<file path="src/rtl/prog_counter_ctrl_pkg.sv">
// prog_counter_pkg: shared state encoding, command record and data width for the
// programmable-counter command sequencer.
package prog_counter_pkg;
    localparam int PCC_W = 8;

    typedef enum logic [1:0] {IDLE, LOAD, RUN, DONE} pcc_state_e;

    typedef struct packed {
        logic [PCC_W-1:0] value;
        logic [PCC_W-1:0] max;
        logic             up;
    } pcc_cmd_t;
endpackage

</file>
<file path="src/rtl/prog_counter_ctrl_watchdog.sv">
// pcc_watchdog: counts consecutive RUN cycles (pause included) and flags the
// TIMEOUT-th one; the count restarts whenever run drops.
module pcc_watchdog #(
    parameter int TIMEOUT = 1024
) (
    input  logic clk,
    input  logic rst_n,
    input  logic run,
    output logic expire
);
    localparam int CW = $clog2(TIMEOUT);

    logic [CW-1:0] cnt;

    assign expire = run && (cnt == CW'(TIMEOUT - 1));

    always_ff @(posedge clk) begin
        if (!rst_n || !run)
            cnt <= '0;
        else if (!expire)
            cnt <= cnt + 1'b1;
    end
endmodule

</file>
<file path="src/rtl/prog_counter_ctrl.sv">
// prog_counter_ctrl: accepts one count job per handshake, loads and enables the
// counter until its terminal flag, then pulses done. Optional watchdog: PCC_TIMEOUT_EN.
module prog_counter_ctrl
    import prog_counter_pkg::*;
#(
    parameter int W       = PCC_W,
    parameter int TIMEOUT = 1024
) (
    input  logic         clk,
    input  logic         rst_n,
    input  logic         cmd_valid,
    output logic         cmd_ready,
    input  logic [W-1:0] cmd_value,
    input  logic [W-1:0] cmd_max,
    input  logic         cmd_up,
    input  logic         pause,
    input  logic         abort,
    input  logic         cnt_tc,
    input  logic         cnt_zero,
`ifdef PCC_TIMEOUT_EN
    output logic         timeout_err,
`endif
    output logic         cnt_load,
    output logic         cnt_enable,
    output logic         cnt_up_down,
    output logic [W-1:0] cnt_load_val,
    output logic [W-1:0] cnt_max,
    output logic         busy,
    output logic         done,
    output logic         aborted
);
    if (W != PCC_W || TIMEOUT < 2) begin : g_bad_cfg
        $error("prog_counter_ctrl: W must equal PCC_W and TIMEOUT must be at least 2");
    end

    pcc_state_e state, state_n;
    pcc_cmd_t   cmd_q;
    logic       accept, term, kill, expire;

    assign accept       = cmd_valid && cmd_ready;
    assign term         = cmd_q.up ? cnt_tc : cnt_zero;
    assign kill         = abort || expire;
    assign cmd_ready    = rst_n && (state == IDLE);
    assign busy         = state != IDLE;
    assign done         = state == DONE;
    assign cnt_load_val = cmd_q.value;
    assign cnt_max      = cmd_q.max;
    assign cnt_up_down  = cmd_q.up;

    always_ff @(posedge clk) begin
        if (!rst_n) begin
            state   <= IDLE;
            cmd_q   <= '0;
            aborted <= 1'b0;
        end else begin
            state   <= state_n;
            aborted <= (state == LOAD || state == RUN) && kill;
            if (accept)
                cmd_q <= '{value: cmd_value, max: cmd_max, up: cmd_up};
        end
    end

    // Enable is combinational on the flags so the counter stops exactly on the terminal value.
    always_comb begin
        state_n    = state;
        cnt_load   = 1'b0;
        cnt_enable = 1'b0;
        case (state)
            IDLE: state_n = accept ? LOAD : IDLE;
            LOAD: begin
                state_n  = kill ? IDLE : RUN;
                cnt_load = !kill;
            end
            RUN: begin
                state_n    = kill ? IDLE : (term ? DONE : RUN);
                cnt_enable = !pause && !term && !kill;
            end
            default: state_n = IDLE;
        endcase
    end

`ifdef PCC_TIMEOUT_EN
    pcc_watchdog #(.TIMEOUT(TIMEOUT)) u_watchdog (
        .clk   (clk),
        .rst_n (rst_n),
        .run   (state == RUN),
        .expire(expire)
    );

    always_ff @(posedge clk) begin
        if (!rst_n || accept)
            timeout_err <= 1'b0;
        else if (state == RUN && expire)
            timeout_err <= 1'b1;
    end
`else
    assign expire = 1'b0;
`endif
endmodule

</file>
<file path="config.mk">
export PLATFORM = ihp-sg13g2
export DESIGN_NAME = prog_counter_ctrl
export DESIGN_NICKNAME = d
export VERILOG_FILES = /design/src/rtl/prog_counter_ctrl_pkg.sv /design/src/rtl/prog_counter_ctrl_watchdog.sv /design/src/rtl/prog_counter_ctrl.sv
export SDC_FILE = /design/constraint.sdc
export NUM_CORES = 1
export LEC_CHECK = 0
export BUFFER_PORTS_ARGS = -buffer_cell sg13g2_buf_2
export CORE_AREA = 22 22 85 88
export CTS_CLUSTER_DIAMETER = 40
export DETAILED_ROUTE_END_ITERATION = 8
export DIE_AREA = 0 0 107 110
export PLACE_DENSITY = 0.74
export SLEW_MARGIN = 20
export SYNTH_ARGS = -nofsm -noshare
export SYNTH_HDL_FRONTEND = slang
export SYNTH_HIERARCHICAL = 1
export SYNTH_SLANG_ARGS = --single-unit
</file>
<file path="constraint.sdc">
create_clock -name clk -period 2.2 [get_ports clk]
set_input_delay 0.33 -clock clk [delete_from_list [all_inputs] [get_ports clk]]
set_output_delay 0.33 -clock clk [all_outputs]
set_load 0.1 [all_outputs]
</file>
==> results_dict.tcl, run 1 <==
set metrics [dict create \
    wl_mm 3.44 \
    synth.distinct_cells 18 \
    comb_power_share 0.212 \
    crit_required_ns 1.87 \
    seqPwrFrac 0.647 \
    syn_avg_cell_area_um2 21.9 \
    slew_violations 0 \
    fanout_violations 0 \
    grtUsageTotal 0.0436 \
    grtUsagemetal2 0.109 \
    fmax_ghz 0.789 \
    ys_ff_latch 20 \
    drt_pre_antenna_iters 2 \
    die_h_um 110 \
    final_layout_size_suffix_gt1_frac 0.363 \
    nets 172 \
    min_period_ns 1.27 \
    wl_per_cell_um 23.5 \
    ys_seq_area_frac 0.588 \
    crit_fanout 3 \
    hp-class "in2reg" \
    antenna_found_initial 0 \
    yosysTopAreaCellShare 0.588 \
    nFillCells 242 \
    grt_pass1_wl_mm 5.22 \
    drc 0 \
    fin_setup_tns_ns 0 \
    power.share.clock 0.142 \
    yosysWarnings 3 \
    yosys.area.top_type "dfrbpq_1" \
    hold_buffers 0 \
    cts_tree "done" \
    synthCells 76 \
    row_count 17 \
    core_mm2 0.00404 \
    p_switching_w 0.000203 \
    num_tap_cells 0 \
    io_pins 47 \
    port_buffers 46 \
    internal_power_w 0.000615 \
    period_share 0.576 \
    worst_slack_ns 0.933 \
    cts_resized 0 \
    path_class "reg2out" \
    clock_sinks 20 \
    root_buffer "buf_2" \
    vias 644 \
    grt_overflow 0 \
    cts_buffer_depth 2 \
    dp_slack_ns 0.992 \
    area_growth_pct 35.3 \
    htree_levels 2 \
    ant_nets 0 \
    p_leak_nw 121 \
    tightestPinTransition_ns 0.230 \
    viasPerCell 4.41 \
    drt_iter0_markers 25 \
    startpoint_type "flip-flop" \
    start_util 0.413 \
    grt.busiest_layer "Metal2" \
    die_x_um 107 \
    setup_viol 0 \
    numCtsBuffers 5 \
    use_metal4 0 \
    globalplace.congestion 0.545 \
    ir_drop_mv 3.06 \
    worst_slew_margin_rel 0.908 \
    hold_violations 0 \
    path_clk_slew_ns 0.06 \
    grt_start_max_net_pins 9 \
    swShare 0.248 \
    cts_setup_buffers 0 \
    cap_violations 0 \
    outcome "completed" \
    hpwl_mm 2.97 \
    ys_top_cells_by_area "dfrbpq_1 59%, mux2_1 20%, and2_1 9.8%, buf_8 1.4%, nand2b_1 1.1%" \
    p_per_area_mw_per_mm2 363 \
    diodes 0 \
    cp.arrival_ns 0.94 \
    grt.metal3_usage 0.0691 \
    clkLatencyLatePin_ns 0.19 \
    dieArea_mm2 0.0118 \
    endpoint_kind "output pin" \
    grt_pass1_vias 774 \
    finalClockSkew_ns 0.00505 \
    grt_setup_unrepaired "false" \
    syn_area_mm2 0.00167 \
]
Yosys cell counts (all sizes together):
library cell and n:
a221oi 1, and2 18, and3 1, buf 4, dfrbpq 20, inv 3, mux2 18, nand2 1
nand2b 2, nand3 1, nor2 3, nor3 1, nor4 1, tiehi 1, xor2 1
cell type report:
class	count	area (µm²)	area share
sequential	20	980	0.434
multi-input combinational	48	622	0.276
timing repair buffer	50	446	0.198
tie	20	145	0.0644
clock buffer	5	45.4	0.0201
inverter	3	16.3	0.00724
critical path, cell delays in order (launching register included):
cell,delay [ns]
dfrbpq_1,0.21
mux2_1,0.19
nor4_2,0.12
buf_2,0.24
per-layer routing:
layer | wire (µm) | share of wire | vias to the layer above
Metal5 | 0 | 0 | -
Metal2 | 1920 | 0.56 | 258
Metal3 | 1520 | 0.44 | 0
Metal1 | - | - | 386
Metal4 | 0 | 0 | 0
layout by cell type, fill, tap and decap left out:
cell type / netlist / final
a221oi_1: 1 / 1
nand2_1: 1 / 1
nor2_2: 1 / 1
nor4_2: 0 / 1
nor2_1: 2 / 2
nor3_1: 1 / 1
and3_1: 1 / 1
and2_1: 18 / 18
inv_1: 3 / 3
xor2_1: 1 / 1
tiehi: 1 / 20
buf_2: 0 / 51
dfrbpq_1: 20 / 20
buf_1: 2 / 4
mux2_1: 18 / 18
nand3_1: 1 / 1
nand2b_1: 2 / 2
flip-flops by register name (all words and copies together), names as in the netlist:
register / cells
cnt_up_down: 1
cnt_max: 8
aborted: 1
state: 2
cnt_load_val: 8
final timing paths:
path / start / end / slack (ns) / cells after the start
max: cnt_up_down / cnt_enable / 0.93 / 3
min: abort / state[1] / 0.27 / 2
max reg2reg: state[0] / cnt_load_val[0] / 1.16 / 4
min reg2reg: cnt_load_val[3] / cnt_load_val[3] / 0.39 / 2
power by group through the flow:
| stage | clock, W | sequential [W] | combinational, W |
|---|---|---|---|
| after floorplan | 0 | 0.000618 | 0.0000521 |
| after global placement | 0 | 0.000536 | 0.000172 |
| after detailed placement | 0 | 0.000537 | 0.000174 |
| after CTS | 0.000120 | 0.000529 | 0.000174 |
| after global routing | 0.000132 | 0.000530 | 0.000182 |
| final | 0.000116 | 0.000529 | 0.000173 |
cells by family (layout without fill, tap and decap cells):
group,after synthesis,in the layout,synth area share
buf+inv,7,58,0.0413
other cells,1,20,0.00435
xor+xnor,1,1,0.00871
compound gates,1,1,0.00871
mux,18,18,0.196
flops,20,20,0.588
simple gates,28,28,0.153
stage by stage:
| stage | power [W] | std cells | cell area, µm² | utilization | hold slack (ns) |
|---|---|---|---|---|---|
| 2_1_floorplan | 0.000670 | 95 | 1820 | - | 0.339 |
| 3_3_place_gp | 0.000708 | 141 | 2210 | 0.547 | 0.369 |
| 3_5_place_dp | 0.000711 | 141 | 2210 | 0.547 | 0.374 |
| 4_1_cts | 0.000824 | 146 | 2260 | 0.558 | 0.265 |
| 5_1_grt | 0.000844 | 146 | 2260 | 0.558 | 0.255 |
| 6_report | 0.000818 | 146 | 2260 | 0.558 | 0.272 |
(Power assumes the default switching activity.)
==> run 2: changes to the inputs <==
clock period = 1.29 ns   (was 2.2 ns; I/O delays follow)
==> results_dict.tcl, run 2 (synthesized netlist as in run 1, its figures left out) <==
set metrics [dict create \
    outcome "completed" \
    hpwl_mm 3.02 \
    min_period_ns 1.14 \
    drt_iter0_markers 25 \
    endpoint_kind "output pin" \
    slew_violations 0 \
    row_count 17 \
    grt_setup_unrepaired "false" \
    final_cell_area_mm2 0.00229 \
    ir_drop_mv 3.39 \
    tightestPinTransition_ns 0.223 \
    finalClockSkew_ns 0.00604 \
    hold_slack_ns 0.138 \
    area_growth_pct 37.5 \
    wl_per_cell_um 23.9 \
    viasPerCell 4.44 \
    dieArea_mm2 0.0118 \
    core_mm2 0.00404 \
    crit_buf_inv 1 \
    hp-class "in2reg" \
    p_leak_nw 120 \
    clkLatencyLatePin_ns 0.19 \
    grt_start_max_net_pins 9 \
    grtUsageTotal 0.0445 \
    cp_top_family "buffers and inverters" \
    grt_pass1_wl_mm 5.32 \
    cts_resized 0 \
    worstSetupPathDepth 3 \
    dp.cells 141 \
    antenna_found_initial 0 \
    hold_buffers 0 \
    io_pins 47 \
    worst_slew_margin_rel 0.911 \
    most-common-layout-cells "53 x buf_2, 20 x tiehi, 19 x dfrbpq_1" \
    die_x_um 107 \
    cts_setup_buffers 0 \
    fmax_ghz 0.875 \
    min_delay_path_depth 2 \
    port_buffers 46 \
    num_tap_cells 0 \
    diodes 0 \
    reg2reg_depth 4 \
    cts_buffer_depth 2 \
    crit_chain "mux2_1 -> nor4_2 -> buf_2" \
    numCtsBuffers 5 \
    p_per_area_mw_per_mm2 625 \
    crit_required_ns 1.10 \
    power.total_w 0.00143 \
    final_util 0.568 \
    startpoint_type "flip-flop" \
    fanout_violations 0 \
    globalplace.congestion 0.540 \
    die_h_um 110 \
    crit_fanout 3 \
    drc 0 \
    nets 172 \
    grt_overflow 0 \
    hold_violations 0 \
    clock_sinks 20 \
    drt_pre_antenna_iters 3 \
    grt_pass1_vias 806 \
    ant_nets 0 \
    path_class "reg2out" \
    mostFrequentLayoutCell "buf_2" \
    root_buffer "buf_2" \
    crit_path_max_incr_delay_ns 0.24 \
    start_util 0.413 \
    final_layout_size_suffix_gt1_frac 0.389 \
    dpl-instance-area_mm2 0.00223 \
    path_clk_slew_ns 0.06 \
    cts_tree "done" \
    vias 662 \
    multi_input_area_um2 633 \
    wl_mm 3.57 \
    regArea_um2 982 \
    layout.cells.non_filler 149 \
    slowest_stage "buf_2" \
    cap_violations 0 \
    nFillCells 236 \
    period_share 0.886 \
    cp.arrival_ns 0.95 \
    setup_viol 0 \
    htree_levels 2 \
]
[run 2: changes by cell type in the layout (fill, tap and decap cells not counted)]
cell	before	now
buf_1	4	5
nor2_1	2	1
dfrbpq_1	20	19
nor3_1	1	0
dfrbpq_2	0	1
nor3_2	0	1
buf_2	51	53
nor2_2	1	2
[run 2: per-layer routing]
metal	up-vias	routed length (µm)	GRT usage
Metal5	-	0	0
Metal4	0	12	0
Metal3	4	1650	0.0736
Metal2	268	1910	0.108
Metal1	390	-	-
[run 2: stage by stage]
step	setup TNS (ns)	setup slack, ns
after floorplan	-0.151	-0.151
after global placement	0	0.316
after detailed placement	0	0.273
after CTS	0	0.138
after global routing	0	0.0739
final	0	0.147
[run 2: worst paths after layout]
path / start / end / slack (ns)
setup / recovery: cnt_up_down / cnt_enable / 0.15
hold / removal: abort / state[1] / 0.14
setup reg to reg: state[0] / cnt_load_val[3] / 0.28
hold reg to reg: cnt_max[4] / cnt_max[4] / 0.39
[run 2: where the power goes]
group          internal [W]  total [W]  switching, W
combinational     0.0000852   0.000299      0.000213
sequential         0.000887   0.000902     0.0000151
clock              0.000103   0.000233      0.000130
[run 2: area by class of cell]
class                   instances  area share
flip-flops and latches         20       0.428
clock buffers                   8      0.0293
tie cells                      20      0.0633
inverters                       3     0.00712
multi-input cells              48       0.276
repair buffers                 50       0.196
==> run 3: changes to the inputs <==
BUFFER_PORTS_ARGS = -buffer_cell sg13g2_buf_1   (was -buffer_cell sg13g2_buf_2)
==> results_dict.tcl, run 3 (synthesized netlist as in run 1, its figures left out) <==
set metrics [dict create \
    slew_violations 0 \
    htree_levels 2 \
    grt_pass1_wl_mm 5.31 \
    die_x_um 107 \
    slowest_stage "dfrbpq_2" \
    drc 0 \
    crit_path_max_incr_delay_ns 0.21 \
    path_clk_slew_ns 0.06 \
    die_h_um 110 \
    wl_mm 3.51 \
    globalplace.congestion 0.544 \
    cts_tree "done" \
    cp.arrival_ns 0.95 \
    worst_slew_margin_rel 0.827 \
    crit_fanout 3 \
    area_growth_pct 34.5 \
    numCtsBuffers 5 \
    p_leak_nw 123 \
    drt_iter0_markers 13 \
    min_period_ns 1.15 \
    viasPerCell 4.39 \
    antenna_found_initial 0 \
    nets 174 \
    crit_required_ns 1.10 \
    vias 663 \
    start_util 0.413 \
    period_share 0.889 \
    power.total_w 0.00142 \
    diodes 0 \
    dpl-instance-area_mm2 0.00218 \
    finalClockSkew_ns 0.00527 \
    grt_start_max_net_pins 9 \
    ir_drop_mv 3.38 \
    grt_setup_unrepaired "false" \
    ant_nets 0 \
    setup_viol 0 \
    wl_metal4_um 10 \
    wl_per_cell_um 23.3 \
    grtUsageTotal 0.0444 \
    grt_pass1_vias 812 \
    tightestPinTransition_ns 0.433 \
    route.metal3.wl_mm 1.74 \
    hpwl_mm 3.04 \
    most-common-layout-cells "49 x buf_1, 20 x tiehi, 19 x dfrbpq_1" \
    r2r_slack_ns 0.22 \
    p_per_area_mw_per_mm2 633 \
    path_class "reg2out" \
    outcome "completed" \
    crit_chain "mux2_1 -> nor4_2 -> buf_4" \
    final_util 0.555 \
    io_pins 47 \
    cts_setup_buffers 0 \
    cts_resized 0 \
    final_layout_size_suffix_gt1_frac 0.106 \
    num_tap_cells 0 \
    cp_top_family "flip-flops" \
    startpoint_type "flip-flop" \
    hold_buffers 0 \
    crit_buf_inv 1 \
    endpoint_kind "output pin" \
    mostFrequentLayoutCell "buf_1" \
    row_count 17 \
    cts_buffer_depth 2 \
    drt_pre_antenna_iters 4 \
    root_buffer "buf_2" \
    fmax_ghz 0.872 \
    wl_metal2_mm 1.76 \
    port_buffers 46 \
    cap_violations 0 \
    core_mm2 0.00404 \
    fanout_violations 0 \
    grt_overflow 0 \
    hp-class "in2reg" \
    clock_sinks 20 \
    final_cell_area_mm2 0.00224 \
    hold_violations 0 \
    dieArea_mm2 0.0118 \
    clkLatencyLatePin_ns 0.20 \
    fin_setup_tns_ns 0 \
]
==> run 3: cell types whose count changed in the layout (fill, tap and decap cells not counted) <==
cell   before  now
buf_4       0    2
buf_1       5   49
buf_2      53    9
==> run 3: report_power, final <==
group	internal, W	switching [W]
Sequential	0.000887	0.0000146
Combinational	0.0000705	0.000211
Clock	0.000103	0.000133
Total	0.00106	0.000359
==> run 3: final cells by class <==
type	instances	area [µm²]
repair buffers	52	399
multi-input cells	48	633
flip-flops and latches	20	982
inverters	3	16.3
tie cells	20	145
fillers	228	1800
clock buffers	8	67.1
==> run 3: through the flow <==
stage,instances,hold WS [ns],setup slack [ns]
finish,151,0.170,0.144
global route,151,0.154,0.0953
CTS,151,0.165,0.137
detailed placement,143,0.375,0.223
global placement,143,0.369,0.256
floorplan,95,0.249,-0.151
==> run 3: metal layers <==
layer   track usage  share of wire  up-vias
Metal5            0              0        -
Metal4            0         0.0028        0
Metal1            -              -      394
Metal3       0.0758           0.50        2
Metal2        0.105           0.50      267
==> run 3: final timing paths <==
kind                   start         endpoint  cells past startpoint
max              cnt_up_down       cnt_enable                      3
min                    abort         state[1]                      2
max reg2reg         state[0]       cnt_max[3]                      5
min reg2reg  cnt_load_val[1]  cnt_load_val[1]                      2
